The PDK used here is ASAP7 with modified .lib files: the timing, capacitance and power values were changed, while the .lef, .gds and wire RC files are unchanged. All results below are for the modified .lib, and differ from what the original PDK gives.

## config.mk

```make
export PLATFORM = asap7
export DESIGN_NAME = mm_verify_respond_rx
export DESIGN_NICKNAME = d
export VERILOG_FILES = /design/src/rtl/mm_verify_respond_rx.sv
export SDC_FILE = /design/constraint.sdc
export NUM_CORES = 1
export LEC_CHECK = 0
export ABC_AREA = 1
export BUFFER_PORTS_ARGS = -buffer_cell BUFx4_ASAP7_75t_R
export CAP_MARGIN = 20
export CORE_MARGIN = 3
export CORE_UTILIZATION = 56
export CORNER = WC
export CTS_CLUSTER_DIAMETER = 50
export DETAILED_ROUTE_END_ITERATION = 10
export PLACE_DENSITY = 0.84
export SETUP_SLACK_MARGIN = 5.0
export SYNTH_ARGS = -nofsm -noshare
export SYNTH_HDL_FRONTEND = slang
export SYNTH_SLANG_ARGS = --single-unit
export WC_NLDM_LIB_FILES = /design/modified/asap7sc7p5t_AO_RVT_SS_nldm_211120.lib /design/modified/asap7sc7p5t_INVBUF_RVT_SS_nldm_220122.lib /design/modified/asap7sc7p5t_OA_RVT_SS_nldm_211120.lib /design/modified/asap7sc7p5t_SIMPLE_RVT_SS_nldm_211120.lib /design/modified/asap7sc7p5t_SEQ_RVT_SS_nldm_220123.lib
```

## constraint.sdc

```tcl
# times in ps, capacitances in fF
create_clock -name clk -period 430 [get_ports clk]
set_clock_uncertainty 15 [all_clocks]
set_input_delay 64.5 -clock clk [delete_from_list [all_inputs] [get_ports clk]]
set_output_delay 64.5 -clock clk [all_outputs]
set_load 3 [all_outputs]
```

## src/rtl/mm_verify_respond_rx.sv

```systemverilog
// Receive-side verify/respond mPacket classifier for the MAC Merge sublayer.
// Latency: rcv_v/rcv_r rise the cycle after rx_dv falls on a well-formed mPacket.
// Backpressure: none; the PHY octet stream cannot be stalled, flags hold until cleared.
module mm_verify_respond_rx #(
  parameter logic [7:0] SMD_V        = 8'h07,
  parameter logic [7:0] SMD_R        = 8'h19,
  parameter int         MIN_PREAMBLE = 6,
  parameter int         BODY_LEN     = 64
) (
  input  logic        clk,
  input  logic        reset_n,
  input  logic        p_enable,
  input  logic        rx_dv,
  input  logic        rx_er,
  input  logic [7:0]  rxd,
  output logic        rcv_v,
  input  logic        rcv_v_clr,
  output logic        rcv_r,
  input  logic        rcv_r_clr,
  output logic [15:0] vr_err_count
);

  localparam logic [2:0] ST_IDLE     = 3'd0;
  localparam logic [2:0] ST_PREAMBLE = 3'd1;
  localparam logic [2:0] ST_BODY     = 3'd2;
  localparam logic [2:0] ST_CHECK    = 3'd3;
  localparam logic [2:0] ST_DROP     = 3'd4;

  localparam logic [3:0]  MIN_PRE_C   = 4'(MIN_PREAMBLE);
  localparam logic [6:0]  BODY_LEN_C  = 7'(BODY_LEN);
  localparam logic [6:0]  BODY_MAX_C  = 7'(BODY_LEN + 1);
  localparam logic [6:0]  DATA_LEN_C  = 7'(BODY_LEN - 4);
  localparam logic [31:0] CRC_POLY    = 32'h04C11DB7;
  localparam logic [31:0] CRC_RESIDUE = 32'hC704DD7B;

  // Non-reflected CRC-32 register fed one octet LSB first; over data+FCS it
  // lands on the fixed residue, so no separate FCS compare is needed.
  function automatic logic [31:0] crc_next(input logic [31:0] c, input logic [7:0] d);
    logic [31:0] r;
    r = c;
    for (int i = 0; i < 8; i++) begin
      if (r[31] ^ d[i]) r = {r[30:0], 1'b0} ^ CRC_POLY;
      else              r = {r[30:0], 1'b0};
    end
    return r;
  endfunction

  logic [2:0]  state;
  logic [3:0]  pre_cnt;
  logic [6:0]  body_cnt;
  logic [31:0] crc;
  logic        bad;
  logic        is_resp;

  logic frame_end;
  logic frame_ok;
  logic set_v;
  logic set_r;

  // The verdict is taken on the edge where BODY first sees rx_dv low, so the
  // flag shows one cycle after the fall; CHECK then absorbs the IPG cycle.
  always_comb begin
    frame_end = (state == ST_BODY) && !rx_dv;
    frame_ok  = frame_end && (body_cnt == BODY_LEN_C) && !bad && (crc == CRC_RESIDUE);
    set_v     = frame_ok && p_enable && !is_resp;
    set_r     = frame_ok && p_enable && is_resp;
  end

  // Frame-parsing state machine with preamble/body counters and running CRC.
  always_ff @(posedge clk or negedge reset_n) begin
    if (!reset_n) begin
      state    <= ST_IDLE;
      pre_cnt  <= 4'd0;
      body_cnt <= 7'd0;
      crc      <= 32'hFFFFFFFF;
      bad      <= 1'b0;
      is_resp  <= 1'b0;
    end else begin
      case (state)
        ST_IDLE: begin
          if (rx_dv) begin
            if (rxd == 8'h55 && !rx_er) begin
              state   <= ST_PREAMBLE;
              pre_cnt <= 4'd1;
            end else begin
              state <= ST_DROP;
            end
          end
        end
        ST_PREAMBLE: begin
          if (!rx_dv) begin
            state <= ST_IDLE;
          end else if (rx_er) begin
            state <= ST_DROP;
          end else if (rxd == 8'h55) begin
            if (pre_cnt != 4'd15) pre_cnt <= pre_cnt + 4'd1;
          end else if ((rxd == SMD_V || rxd == SMD_R) && pre_cnt >= MIN_PRE_C) begin
            state    <= ST_BODY;
            is_resp  <= (rxd == SMD_R);
            crc      <= 32'hFFFFFFFF;
            body_cnt <= 7'd0;
            bad      <= 1'b0;
          end else begin
            state <= ST_DROP;
          end
        end
        ST_BODY: begin
          if (rx_dv) begin
            crc <= crc_next(crc, rxd);
            if (body_cnt != BODY_MAX_C) body_cnt <= body_cnt + 7'd1;
            if (rx_er || (rxd != 8'h00 && body_cnt < DATA_LEN_C)) bad <= 1'b1;
          end else begin
            state <= ST_CHECK;
          end
        end
        ST_CHECK: state <= ST_IDLE;
        ST_DROP:  if (!rx_dv) state <= ST_IDLE;
        default:  state <= ST_IDLE;
      endcase
    end
  end

  // Level flags: a set beats a same-cycle clear; repeated sets do not queue.
  always_ff @(posedge clk or negedge reset_n) begin
    if (!reset_n) begin
      rcv_v <= 1'b0;
      rcv_r <= 1'b0;
    end else begin
      if (set_v)          rcv_v <= 1'b1;
      else if (rcv_v_clr) rcv_v <= 1'b0;
      if (set_r)          rcv_r <= 1'b1;
      else if (rcv_r_clr) rcv_r <= 1'b0;
    end
  end

  // Saturating count of malformed verify/respond mPackets.
  always_ff @(posedge clk or negedge reset_n) begin
    if (!reset_n) begin
      vr_err_count <= 16'd0;
    end else if (frame_end && !frame_ok && vr_err_count != 16'hFFFF) begin
      vr_err_count <= vr_err_count + 16'd1;
    end
  end

endmodule

```

## asap7_excerpts/config.mk

```make
# From asap7/config.mk (excerpt)
# A value set with ?= is a default, which the design's own settings replace.
export DONT_USE_CELLS          = *x1p*_ASAP7* *xp*_ASAP7*
export DONT_USE_CELLS          += SDF* ICG*
export MIN_ROUTING_LAYER       ?= M2
export MIN_CLK_ROUTING_LAYER   ?= M4
export MAX_ROUTING_LAYER       ?= M7
```

## asap7_excerpts/tech.lef

```lef
# From asap7/lef/asap7_tech_1x_201209.lef (excerpt)
LAYER M1
  TYPE ROUTING ;
  DIRECTION VERTICAL ;
  PITCH 0.036 ;
  WIDTH 0.018 ;
END M1
LAYER M2
  TYPE ROUTING ;
  DIRECTION HORIZONTAL ;
  WIDTH 0.018 ;
  PITCH 0.045 0.036 ;
END M2
LAYER M3
  TYPE ROUTING ;
  DIRECTION VERTICAL ;
  PITCH 0.036 ;
  WIDTH 0.018 ;
END M3
LAYER M4
  TYPE ROUTING ;
  DIRECTION HORIZONTAL ;
  PITCH 0.048 ;
  WIDTH 0.024 ;
END M4
LAYER M5
  TYPE ROUTING ;
  DIRECTION VERTICAL ;
  PITCH 0.048 ;
  WIDTH 0.024 ;
END M5
LAYER M6
  TYPE ROUTING ;
  DIRECTION HORIZONTAL ;
  PITCH 0.064 ;
  WIDTH 0.032 ;
END M6
LAYER M7
  TYPE ROUTING ;
  DIRECTION VERTICAL ;
  PITCH 0.064 ;
  WIDTH 0.032 ;
  TYPE ROUTING ;
  DIRECTION VERTICAL ;
END M7
# From asap7/lef/asap7sc7p5t_28_R_1x_220121a.lef (excerpt)
SITE asap7sc7p5t
  CLASS CORE ;
  SIZE 0.054 BY 0.270 ;
END asap7sc7p5t
```

## asap7_excerpts/setRC.tcl

```tcl
# From asap7/setRC.tcl (excerpt)
# Resistance in kohm and capacitance in fF, per um of wire. Final timing uses extracted values instead.
set_layer_rc -layer M2 -resistance 4.62311E-02 -capacitance 1.84542E-01
set_layer_rc -layer M3 -resistance 3.63251E-02 -capacitance 1.53955E-01
set_layer_rc -layer M4 -resistance 2.03083E-02 -capacitance 1.89434E-01
set_layer_rc -layer M5 -resistance 1.93005E-02 -capacitance 1.71593E-01
set_layer_rc -layer M6 -resistance 1.18619E-02 -capacitance 1.76146E-01
set_layer_rc -layer M7 -resistance 1.25311E-02 -capacitance 1.47030E-01
set_wire_rc -signal -resistance 3.23151E-02 -capacitance 1.73323E-01
set_wire_rc -clock -resistance 5.13971E-02 -capacitance 1.44549E-01
```

## asap7_excerpts/modified/cells.lib

```liberty
/* modified .lib (not the original values) */
/* Excerpt of the modified library that the flow read. It holds, for a selection of cell families,
   the type with the most instances after synthesis. It also covers part of the worst setup path
   after layout. Some of that path's arcs have their delay table, with only the index points near
   the path's slews and loads. Further tables are examples, with their first few index points only.
   Units and nominal conditions, the same in each file, are given once. Everything else is left out.
   */
/* /design/modified/asap7sc7p5t_AO_RVT_SS_nldm_211120.lib (modified) */
library (asap7sc7p5t_AO_RVT_SS_nldm_211120) {
  delay_model : table_lookup;
  capacitive_load_unit (1,ff);
  leakage_power_unit : "1pW";
  time_unit : "1ps";
  voltage_unit : "1V";
  nom_voltage : 0.63;
  lu_table_template (delay_template_7x7_x1) {
    variable_1 : input_net_transition;
    variable_2 : total_output_net_capacitance;
  }
  cell (AO21x1_ASAP7_75t_R) {
    area : 0.08748;
    leakage_power () {
      value : 2983.72;
    }
    pin (Y) {
      direction : output;
      function : "(A1 * A2) + (B)";
    }
    pin (A1) {
      direction : input;
      capacitance : 0.596827;
    }
    pin (A2) {
      direction : input;
      capacitance : 0.612772;
    }
    pin (B) {
      direction : input;
      capacitance : 0.613804;
    }
  }
  cell (AOI21x1_ASAP7_75t_R) {
    area : 0.11664;
    pin (Y) {
      direction : output;
      function : "(!A1 * !B) + (!A2 * !B)";
      timing () {
        related_pin : "A2";
        timing_sense : negative_unate;
        timing_type : combinational;
        cell_rise (delay_template_7x7_x1) {
          index_1 ("40, 80");
          index_2 ("0.36, 0.72");
          values ( \
            "19.7617, 22.6137", \
            "24.4353, 27.9997" \
          );
        }
      }
    }
    pin (A1) {
      direction : input;
      capacitance : 1.19416;
    }
    pin (A2) {
      direction : input;
      capacitance : 1.02701;
    }
    pin (B) {
      direction : input;
      capacitance : 1.23697;
    }
  }
}
/* /design/modified/asap7sc7p5t_INVBUF_RVT_SS_nldm_220122.lib (modified) */
library (asap7sc7p5t_INVBUF_RVT_SS_nldm_211120) {
  lu_table_template (delay_template_7x7_x1) {
    variable_1 : input_net_transition;
    variable_2 : total_output_net_capacitance;
  }
  cell (BUFx2_ASAP7_75t_R) {
    area : 0.0729;
    leakage_power () {
      value : 2413.95;
    }
    pin (Y) {
      direction : output;
      function : "A";
      timing () {
        related_pin : "A";
        timing_sense : positive_unate;
        timing_type : combinational;
        cell_rise (delay_template_7x7_x1) {
          index_1 ("5, 10, 20");
          index_2 ("1.44, 2.88");
          values ( \
            "23.6749, 28.8137", \
            "25.5151, 30.6768", \
            "29.0001, 34.1153" \
          );
        }
      }
    }
    pin (A) {
      direction : input;
      capacitance : 0.491305;
    }
  }
  cell (INVx1_ASAP7_75t_R) {
    area : 0.04374;
    leakage_power () {
      value : 1074.88;
    }
    pin (Y) {
      direction : output;
      function : "!A";
    }
    pin (A) {
      direction : input;
      capacitance : 0.792909;
    }
  }
  cell (INVx5_ASAP7_75t_R) {
    area : 0.10206;
    pin (Y) {
      direction : output;
      function : "!A";
      timing () {
        related_pin : "A";
        timing_sense : negative_unate;
        timing_type : combinational;
        cell_fall (delay_template_7x7_x1) {
          index_1 ("40, 80");
          index_2 ("11.52, 23.04, 46.08");
          values ( \
            "34.2941, 48.318, 74.9021", \
            "46.9159, 65.3084, 93.5581" \
          );
        }
      }
    }
    pin (A) {
      direction : input;
      capacitance : 3.69597;
    }
  }
}
/* /design/modified/asap7sc7p5t_OA_RVT_SS_nldm_211120.lib (modified) */
library (asap7sc7p5t_OA_RVT_SS_nldm_211120) {
  lu_table_template (delay_template_7x7_x1) {
    variable_1 : input_net_transition;
    variable_2 : total_output_net_capacitance;
  }
  cell (OAI21x1_ASAP7_75t_R) {
    area : 0.11664;
    leakage_power () {
      value : 3646.59;
    }
    pin (Y) {
      direction : output;
      function : "(!A1 * !A2) + (!B)";
      timing () {
        related_pin : "A1";
        timing_sense : negative_unate;
        timing_type : combinational;
        cell_rise (delay_template_7x7_x1) {
          index_1 ("5, 10, 20");
          index_2 ("0.72, 1.44");
          values ( \
            "18.739, 24.5375", \
            "20.4884, 26.2594", \
            "24.24, 30.0255" \
          );
        }
      }
    }
    pin (A1) {
      direction : input;
      capacitance : 1.31615;
    }
    pin (A2) {
      direction : input;
      capacitance : 1.11919;
    }
    pin (B) {
      direction : input;
      capacitance : 1.49448;
    }
  }
}
/* /design/modified/asap7sc7p5t_SIMPLE_RVT_SS_nldm_211120.lib (modified) */
library (asap7sc7p5t_SIMPLE_RVT_SS_nldm_211120) {
  lu_table_template (delay_template_7x7_x1) {
    variable_1 : input_net_transition;
    variable_2 : total_output_net_capacitance;
  }
  power_lut_template (power_template_7x7_x1) {
    variable_1 : input_transition_time;
    variable_2 : total_output_net_capacitance;
  }
  cell (AND3x1_ASAP7_75t_R) {
    area : 0.08748;
    leakage_power () {
      value : 2080.76;
    }
    pin (Y) {
      direction : output;
      function : "(A * B * C)";
    }
    pin (A) {
      direction : input;
      capacitance : 0.685835;
    }
    pin (B) {
      direction : input;
      capacitance : 0.638916;
    }
    pin (C) {
      direction : input;
      capacitance : 0.637929;
    }
  }
  cell (AND3x4_ASAP7_75t_R) {
    area : 0.20412;
    pin (Y) {
      direction : output;
      function : "(A * B * C)";
      timing () {
        related_pin : "A";
        timing_sense : positive_unate;
        timing_type : combinational;
        cell_rise (delay_template_7x7_x1) {
          index_1 ("40, 80, 160");
          index_2 ("2.88, 5.76, 11.52");
          values ( \
            "50.7399, 57.866, 69.8528", \
            "61.5888, 68.7366, 80.8041", \
            "76.1749, 83.4657, 95.5882" \
          );
        }
      }
    }
    pin (A) {
      direction : input;
      capacitance : 1.16206;
    }
    pin (B) {
      direction : input;
      capacitance : 1.10955;
    }
    pin (C) {
      direction : input;
      capacitance : 1.14938;
    }
  }
  cell (MAJx2_ASAP7_75t_R) {
    area : 0.13122;
    leakage_power () {
      value : 3713.1;
    }
    pin (Y) {
      direction : output;
      function : "(A * B) + (A * C) + (B * C)";
      timing () {
        related_pin : "A";
        timing_sense : positive_unate;
        timing_type : combinational;
        cell_rise (delay_template_7x7_x1) {
          index_1 ("5, 10, 20");
          index_2 ("1.44, 2.88, 5.76");
          values ( \
            "40.2717, 47.7514, 60.704", \
            "42.209, 49.6678, 62.6361", \
            "46.2693, 53.7117, 66.6554" \
          );
        }
      }
    }
    pin (A) {
      direction : input;
      capacitance : 0.65038;
    }
    pin (B) {
      direction : input;
      capacitance : 1.22409;
    }
    pin (C) {
      direction : input;
      capacitance : 1.03267;
    }
  }
  cell (NAND2x1_ASAP7_75t_R) {
    area : 0.08748;
    leakage_power () {
      value : 1723.63;
    }
    pin (Y) {
      direction : output;
      function : "(!A) + (!B)";
      internal_power () {
        related_pin : "B";
        rise_power (power_template_7x7_x1) {
          index_1 ("5, 10, 20");
          index_2 ("0.72, 1.44, 2.88");
          values ( \
            "0.202833, 0.209177, 0.213792", \
            "0.194502, 0.202446, 0.207948", \
            "0.188033, 0.192318, 0.20034" \
          );
        }
      }
    }
    pin (A) {
      direction : input;
      capacitance : 1.01739;
    }
    pin (B) {
      direction : input;
      capacitance : 1.01689;
    }
  }
  cell (NAND2x2_ASAP7_75t_R) {
    area : 0.1458;
    pin (Y) {
      direction : output;
      function : "(!A) + (!B)";
      timing () {
        related_pin : "A";
        timing_sense : negative_unate;
        timing_type : combinational;
        cell_rise (delay_template_7x7_x1) {
          index_1 ("10, 20");
          index_2 ("5.76, 11.52, 23.04");
          values ( \
            "20.6587, 33.084, 57.8613", \
            "23.0059, 35.5416, 60.29" \
          );
        }
      }
    }
    pin (A) {
      direction : input;
      capacitance : 1.97034;
    }
    pin (B) {
      direction : input;
      capacitance : 2.10204;
    }
  }
  cell (NOR2x1_ASAP7_75t_R) {
    area : 0.08748;
    leakage_power () {
      value : 2962.04;
    }
    pin (Y) {
      direction : output;
      function : "(!A * !B)";
      timing () {
        related_pin : "A";
        timing_sense : negative_unate;
        timing_type : combinational;
        cell_rise (delay_template_7x7_x1) {
          index_1 ("5, 10, 20");
          index_2 ("0.72, 1.44");
          values ( \
            "12.6897, 16.9213", \
            "14.1749, 18.4379", \
            "16.746, 21.0408" \
          );
        }
      }
    }
    pin (A) {
      direction : input;
      capacitance : 1.12825;
    }
    pin (B) {
      direction : input;
      capacitance : 1.14678;
    }
  }
  cell (OR3x1_ASAP7_75t_R) {
    area : 0.08748;
    leakage_power () {
      value : 3016.37;
    }
    pin (Y) {
      direction : output;
      function : "(A) + (B) + (C)";
      timing () {
        related_pin : "A";
        timing_sense : positive_unate;
        timing_type : combinational;
        cell_rise (delay_template_7x7_x1) {
          index_1 ("5, 10, 20");
          index_2 ("0.72, 1.44, 2.88");
          values ( \
            "15.4006, 19.3022, 26.7783", \
            "16.7968, 20.7175, 28.2289", \
            "19.5811, 23.481, 30.907" \
          );
        }
      }
    }
    pin (A) {
      direction : input;
      capacitance : 0.631556;
    }
    pin (B) {
      direction : input;
      capacitance : 0.587538;
    }
    pin (C) {
      direction : input;
      capacitance : 0.588138;
    }
  }
  cell (TIEHIx1_ASAP7_75t_R) {
    area : 0.04374;
    leakage_power () {
      value : 1.43322;
    }
    pin (H) {
      direction : output;
      function : "1";
    }
  }
  cell (XOR2x2_ASAP7_75t_R) {
    area : 0.16038;
    leakage_power () {
      value : 5200.62;
    }
    pin (Y) {
      direction : output;
      function : "(A * !B) + (!A * B)";
      timing () {
        related_pin : "A";
        timing_sense : positive_unate;
        timing_type : combinational;
        when : "!B";
        cell_rise (delay_template_7x7_x1) {
          index_1 ("5, 10");
          index_2 ("1.44, 2.88");
          values ( \
            "25.5933, 30.3238", \
            "26.7218, 31.4422" \
          );
        }
      }
      internal_power () {
        related_pin : "B";
        when : "!A";
        rise_power (power_template_7x7_x1) {
          index_1 ("5, 10");
          index_2 ("1.44, 2.88, 5.76");
          values ( \
            "0.208194, 0.214562, 0.221719", \
            "0.206916, 0.213027, 0.220243" \
          );
        }
      }
    }
    pin (A) {
      direction : input;
      capacitance : 1.10143;
    }
    pin (B) {
      direction : input;
      capacitance : 1.1715;
    }
  }
}
/* /design/modified/asap7sc7p5t_SEQ_RVT_SS_nldm_220123.lib (modified) */
library (asap7sc7p5t_SEQ_RVT_SS_nldm_220123) {
  lu_table_template (delay_template_7x7) {
    variable_1 : input_net_transition;
    variable_2 : total_output_net_capacitance;
  }
  power_lut_template (passive_power_template_7x1) {
    variable_1 : input_transition_time;
  }
  cell (DFFASRHQNx1_ASAP7_75t_R) {
    area : 0.37908;
    leakage_power () {
      value : 10251.2;
    }
    pin (QN) {
      direction : output;
      function : "IQN";
      timing () {
        related_pin : "CLK";
        timing_sense : non_unate;
        timing_type : rising_edge;
        cell_fall (delay_template_7x7) {
          index_1 ("20, 40");
          index_2 ("2.88, 5.76");
          values ( \
            "93.0181, 110.481", \
            "98.8949, 116.346" \
          );
        }
      }
    }
    pin (CLK) {
      direction : input;
      capacitance : 0.390584;
      internal_power () {
        when : "(!D * !RESETN * !SETN * !QN)";
        rise_power (passive_power_template_7x1) {
          index_1 ("5, 10, 20");
          values ( \
            "0.154956, 0.153808, 0.15199" \
          );
        }
      }
    }
    pin (D) {
      direction : input;
      capacitance : 0.47503;
    }
    pin (RESETN) {
      direction : input;
      capacitance : 0.633622;
    }
    pin (SETN) {
      direction : input;
      capacitance : 0.923769;
    }
    ff (IQN,IQNN) {
      clear : "!SETN";
      clocked_on : "CLK";
      next_state : "!D";
      preset : "!RESETN";
    }
  }
}
```

(results with the modified .lib)
; ---- Yosys cells after proc, flatten, opt, wreduce, memory -nomap -nowiden
; Index checks and enable logic that the tools add are counted.
[totals]
in_bits = 15
word_cells = 150
out_inout_bits = 18
regBits = 66
[op_classes]
reduce_logical = 31
add_sub_neg = 3
n_bitwise = 18
n_lt_le_gt_ge = 2
muxes = 62
n_eq_ne = 25
[op_table]
columns = operator, count
row1 = two-way mux 32 bit, 19
row2 = two-way mux 27 bit, 8
row3 = inverter 14 bit, 8
row4 = case mux 32 bit (2 select lines), 1
row5 = two-way mux 7 bit, 6
row6 = "equality test 32 bit, second input constant", 1
row7 = two-way mux 3 bit, 8
row8 = two-way mux 4 bit, 6
row9 = "!= test 2 bit, second input constant", 11
row10 = AND reduction 7 bit, 3
row11 = "adder 16 x 1 -> 16 bit, second input constant", 1
row12 = "!= test 16 bit, second input constant", 1
row13 = case mux 7 bit (2 select lines), 1
row14 = logical AND 1 bit, 12
row15 = case mux 3 bit (4 select lines), 1
row16 = two-way mux 1 bit, 10
row17 = "equality test 8 x 3 -> 1 bit, second input constant", 1
row18 = "equality test 8 x 5 -> 1 bit, second input constant", 1
row19 = "equality test 8 x 7 -> 1 bit, second input constant", 1
row20 = "!= test 4 bit, second input constant", 2
row21 = case mux 4 bit (2 select lines), 1
row22 = nonzero test 2 bit, 4
row23 = nonzero test 8 bit, 1
row24 = XOR 1 bit, 8
row25 = other kinds (18), 25

; ---- Logic depth before layout (Yosys ltp)
[depth]
ltp_word = 32
mapped_depth = 12
mapped_depth_nobuf = 10

; ---- Least setup slack after synthesis
; No wires, ideal clock.
[synth_path]
kind = flip-flop to flip-flop
start = register vr_err_count[0]
end = register vr_err_count[0]
t_arrival_ps = 387.0
path_buffers = 1
stages_incl_launch_ff = 10
path_slack_ps = -0.7
cell_sequence = DFFASRHQNx1 > NOR2x1 > NAND3x1 > NOR3x1 > NAND3x1 > NOR2x1 > NOR2x1 > BUFx6f > NAND2x1 > NAND2x1
[synth_between]
elab_chain_len = 2
word_cells_on_any_way = 3
[synth_lines]
columns = element, line_no
row1 = start: declaration, 20  ; output logic [15:0] vr_err_count
row2 = start signal: assignment, 141  ; vr_err_count <= vr_err_count + 16'd1;
row3 = branches (longest 2 deep; another with adder 16 x 1 -> 16 bit), n/a
; Parallel ways; which one is timed is not known.
; A chain may end at the register's enable or synchronous reset.

; ---- Final worst setup path
[layout_path]
start = register state[1]
end = register crc[3]
[layout_between]
elab_chain_len = 3
word_cells_on_any_way = 10
[layout_lines]
columns = element, line_no
row1 = start: declaration, 48  ; logic [2:0] state;
row2 = start signal: assignment, 72  ; state <= ST_IDLE;
row3 = start signal: assignment, 83  ; state <= ST_PREAMBLE;
row4 = start signal: assignment, 86  ; state <= ST_DROP;
row5 = equality test 3 x 1 -> 1 bit / equality test 3 x 2 -> 1 bit (equally long branches), 79  ; case (state)
row6 = != test 2 bit (no line) / nonzero test 2 bit (equally long branches), n/a
row7 = AND reduction 6 bit (no line), n/a
row8 = end signal: assignment, 109  ; crc <= crc_next(crc, rxd);
row9 = end: declaration, 51  ; logic [31:0] crc;
; Several ways; a longest one is shown, not always the timed one.

; ---- The excerpt's cells in the synthesized netlist
[synth_cells_by_type]
columns = cell, count, area_um2
row1 = NAND2x1, 209, 18.283
row2 = INVx1, 83, 3.630
row3 = DFFASRHQNx1, 66, 25.019
row4 = XOR2x2, 64, 10.264
row5 = NOR2x1, 42, 3.674
row6 = OR3x1, 16, 1.400
row7 = AO21x1, 14, 1.225
row8 = AOI21x1, 12, 1.400
row9 = OAI21x1, 9, 1.050
row10 = BUFx2, 9, 0.656
row11 = AND3x1, 8, 0.700
row12 = NAND2x2, 2, 0.292
row13 = AND3x4, 1, 0.204
row14 = MAJx2, 1, 0.131
row15 = TIEHIx1, 1, 0.044
row16 = types not in the excerpt (17), 114, 14.857
row17 = all cells, 651, 82.829

; ---- Slew, load and delay along the final worst setup path
; With extracted wires. A load is pins plus wire; the timer also models wire resistance, so a delay can differ from the table's value at that load.
[layout_path_start]
kind = flip-flop to flip-flop
launch_clock_arrival_ps = 89.4
[layout_arcs]
columns = cell, pins, edge_in_out, wire_delay_in_ps, in_slew_ps, load_fF, cell_delay_ps, out_arrival_ps
row1 = DFFASRHQNx1, CLK -> QN, rise -> fall, 0.0, 33.1, 2.94, 97.1, 186.5
row2 = INVx2, A -> Y, fall -> rise, 0.3, 51.8, 3.49, 37.1, 223.9
row3 = AND3x4, A -> Y, rise -> rise, 0.4, 45.7, 6.92, 61.6, 285.9
row4 = AND2x4, B -> Y, rise -> rise, 0.7, 40.9, 3.00, 41.3, 327.9
row5 = INVx3, A -> Y, rise -> fall, 0.2, 20.5, 3.26, 18.1, 346.2
row6 = NAND2x2, A -> Y, fall -> rise, 0.4, 19.2, 12.47, 36.6, 383.2
row7 = INVx5, A -> Y, rise -> fall, 1.9, 69.5, 18.90, 52.6, 437.7
row8 = AOI21x1, A2 -> Y, fall -> rise, 4.4, 70.5, 0.52, 24.8, 467.0
[layout_path_end]
t_arrival_ps = 467.0
required_ps = 477.4
path_slack_ps = 10.4

(results with the modified .lib)
==> summary.txt <==
STA
  – Slew at the pin with the worst max-slew slack: 93.30 ps
  – Final Hold Viols: 0
  – Final Slew Violations: 0
  – Slew HR: 0.7085
  – Tmin final: 419.6 ps
  – # setup viols final: 0
  – Final TNS setup: 0 ps
  – Period utilisation layout: 0.9757
  – Fmax: 2383 MHz
  – Worst hold slack: 18.35 ps
  – Setup WS post-layout: 10.43 ps

Clock tree
  – CTS root buf: BUFx4
  – Htree depth: 3
  – Clock sinks: 66
  – Clk slew on worst S/H paths: 33 ps
  – Clock tree buffer depth: 2
  – CTS tree: done
  – Clock Latency Late Sink: 91 ps
  – CTS Buf Count: 9

Synth
  – Post-synthesis cell count: 651
  – Post-synthesis sequential area ratio: 0.3021
  – Avg Cell Area, Syn: 0.1272 µm²
  – Synth warn: 1
  – Count of state elements after synthesis: 66
  – Mapped cell area: 82.83 µm²
  – Async set-reset flop share out of synthesis: 1.000
  – Yosys cell types: 32
  – Dominant synthesized flop cell: DFFASRHQNx1

Global routing
  – Via count of the first global-routing pass: 5305
  – First-pass GRT wire length: 2.650 mm
  – Largest net degree at the start of global routing: 25
  – All-Layer GR Usage: 0.06286
  – Total global routing overflow: 0

Setup path
  – Setup CP Type: reg2reg
  – CP endpoint kind: flip-flop
  – CP required: 477 ps
  – FF-to-FF Start: state[1]
  – CP delay by family, top: simple AND/OR/NAND/NOR gates
  – WP buf/inv: 3
  – Slowest-stage cell, CP: DFFASRHQNx1
  – CP arrival: 467 ps
  – Beginning of the critical path: state[1]
  – Slowest Stage Delay on Critical Path: 97 ps
  – Crit-path cells: INVx2 > AND3x4 > AND2x4 > INVx3 > NAND2x2 > INVx5 > AOI21x1
  – Worst-path fanout max: 16
  – CP startpoint kind: flip-flop

Status
  – Status: completed

Power and ir drop
  – Cell Pwr Density: 6514 mW/mm²
  – Peak supply drop: 2.565 mV
  – Leakage power: 1836 nW

Floorplanning
  – Die W: 18.16 µm
  – Row count: 44
  – Ports: 33
  – Core area: 143.7 µm²
  – Die Height: 18.16 µm
  – Initial Util: 0.5764
  – Die ar.: 329.8 µm²

Final layout
  – Net count, final: 811
  – Antenna diodes: 0
  – Non-filler cells, final: 889
  – Syn-to-layout area delta: 17.92%
  – Total of fill cells in the finished design: 642
  – Share of cells above drive strength 1: 0.2709
  – Post-route cell area: 97.67 µm²
  – FF+latch area: 25.02 µm²
  – Multi-input combinational cell area: 52.37 µm²

Route
  – 1st-pass router iterations: 3
  – M4 wire length: 166 µm
  – Drt total wl: 1.724 mm
  – 1st-iter DRT viols: 95
  – Total number of vias: 5856
  – Vias per cell: 6.587
  – M2 Wirelength: 658 µm
  – M3 WL: 874 µm
  – Antenna-violating nets left: 0
  – Drt drc: 0
  – WL per Instance: 1.939 µm

Placed design
  – Placed Area: 93.88 µm²
  – Place WS: 3.440 ps
  – IO Port Bufs: 32
  – Final HPWL DP: 1.343 mm
  – Placed instance count: 856
  – RD Place Congestion: 0.5954

Run
  – Max-cap violations: 0

Hold path
  – Hold Path Class: in2async
## layer usage
layer	share of wire	GRT usage	up-vias
M1	-	-	2221
M2	0.38	0.1438	3236
M3	0.51	0.1327	366
M4	0.096	0.01354	33
M5	0.015	0.01143	0
M6	0	0	0
M7	0	0	-
## cells by family (layout without fill, tap and decap cells)
kind of cell | after synthesis | count (layout) | share of synthesized area
AO/OA/AOI/OAI | 41 | 41 | 0.05175
XOR/XNOR | 69 | 69 | 0.1336
adder cells (fa/ha/maj) | 1 | 1 | 0.001584
buffers and inverters | 109 | 193 | 0.06988
flip-flops | 66 | 66 | 0.3021
other | 1 | 66 | 0.0005281
AND/OR/NAND/NOR | 364 | 365 | 0.4406
## worst paths after layout
kind	end	slack, ps	cells after the start
worst max-delay path	crc[3]	10	7
worst min-delay path	crc[15]	18	3
worst max register to register	crc[3]	10	7
worst min register to register	crc[6]	75	3
max in group asynchronous	vr_err_count[3]	235	5
min in group clk	rcv_v	21	4
## synth_stat cells (5+ instances only)
library cell | instances | area [µm²]
OA21x2 | 6 | 0.6124
NAND3x1 | 53 | 8.500
OR3x1 | 16 | 1.400
INVx1 | 83 | 3.630
BUFx3 | 5 | 0.4374
BUFx2 | 9 | 0.6561
AND4x1 | 6 | 0.6124
AOI21x1 | 12 | 1.400
OR4x1 | 7 | 0.7144
XNOR2x2 | 5 | 0.8019
DFFASRHQNx1 | 66 | 25.02
AND3x1 | 8 | 0.6998
INVx2 | 5 | 0.2916
OR2x2 | 9 | 0.7873
AND2x2 | 7 | 0.6124
OAI21x1 | 9 | 1.050
NAND2x1 | 209 | 18.28
XOR2x2 | 64 | 10.26
NOR2x1 | 42 | 3.674
AO21x1 | 14 | 1.225
## cells in the final DEF (no fill, tap or decap), drive strengths merged
cell type	Yosys	routed
OR2	9	9
AOI21	12	12
NOR3	1	1
OR3	16	16
NAND3	54	54
AND2	8	8
NAND2	211	212
OA21	6	6
OAI21	9	9
BUF	19	101
AO21	14	14
XOR2	64	64
AND4	6	6
DFFASRHQN	66	66
NOR2	42	42
OR5	1	1
TIEHI	1	66
OR4	7	7
INV	90	92
XNOR2	5	5
MAJ	1	1
AND3	9	9
## cell type report
class                           count  share of cell area
Clock buffer                       14             0.02045
Clock inverter                      2            0.001642
Inverter                           90             0.04269
Multi-Input combinational cell    476              0.5362
Sequential cell                    66              0.2562
Tap cell                           88             0.02627
Tie cell                           66             0.02956
Timing Repair Buffer               87             0.08703
## report_power, final
| group | total (mW) | switching, mW | internal [mW] |
|---|---|---|---|
| combinational | 0.388 | 0.184 | 0.202 |
| clock | 0.132 | 0.0523 | 0.0796 |
| sequential | 0.116 | 0.0219 | 0.0942 |
## worst reg2reg max path, delay by kind of cell (launching register included)
kind,cells,stage delay (ps)
simple gates,3,141
buf+inv,3,110
compound gates,1,29
flops,1,97
## repair_timing
item | CTS | global route
setup endpoints to repair | 12 | 18
hold buffers | 7 | 0
cloned | 0 | 1
setup buffers | 2 | 7
hold endpoints to repair | 23 | 0
gates resized for setup | 1 | 6
## sequential cells by signal, summed over array words and instances, names as in the netlist
| register | flops |
|---|---|
| crc | 32 |
| state | 3 |
| body_cnt | 7 |
| is_resp | 1 |
| vr_err_count | 16 |
| rcv_v | 1 |
| pre_cnt | 4 |
| rcv_r | 1 |
| bad | 1 |
## metrics by stage
step,utilization,power [mW]
4_1_cts,0.6732,0.6309
5_1_grt,0.6797,0.6552
6_report,0.6797,0.6363
3_3_place_gp,0.6533,0.4875
3_5_place_dp,0.6533,0.4939
2_1_floorplan,-,0.4420
No activity file was read; power rests on OpenSTA's default activity.
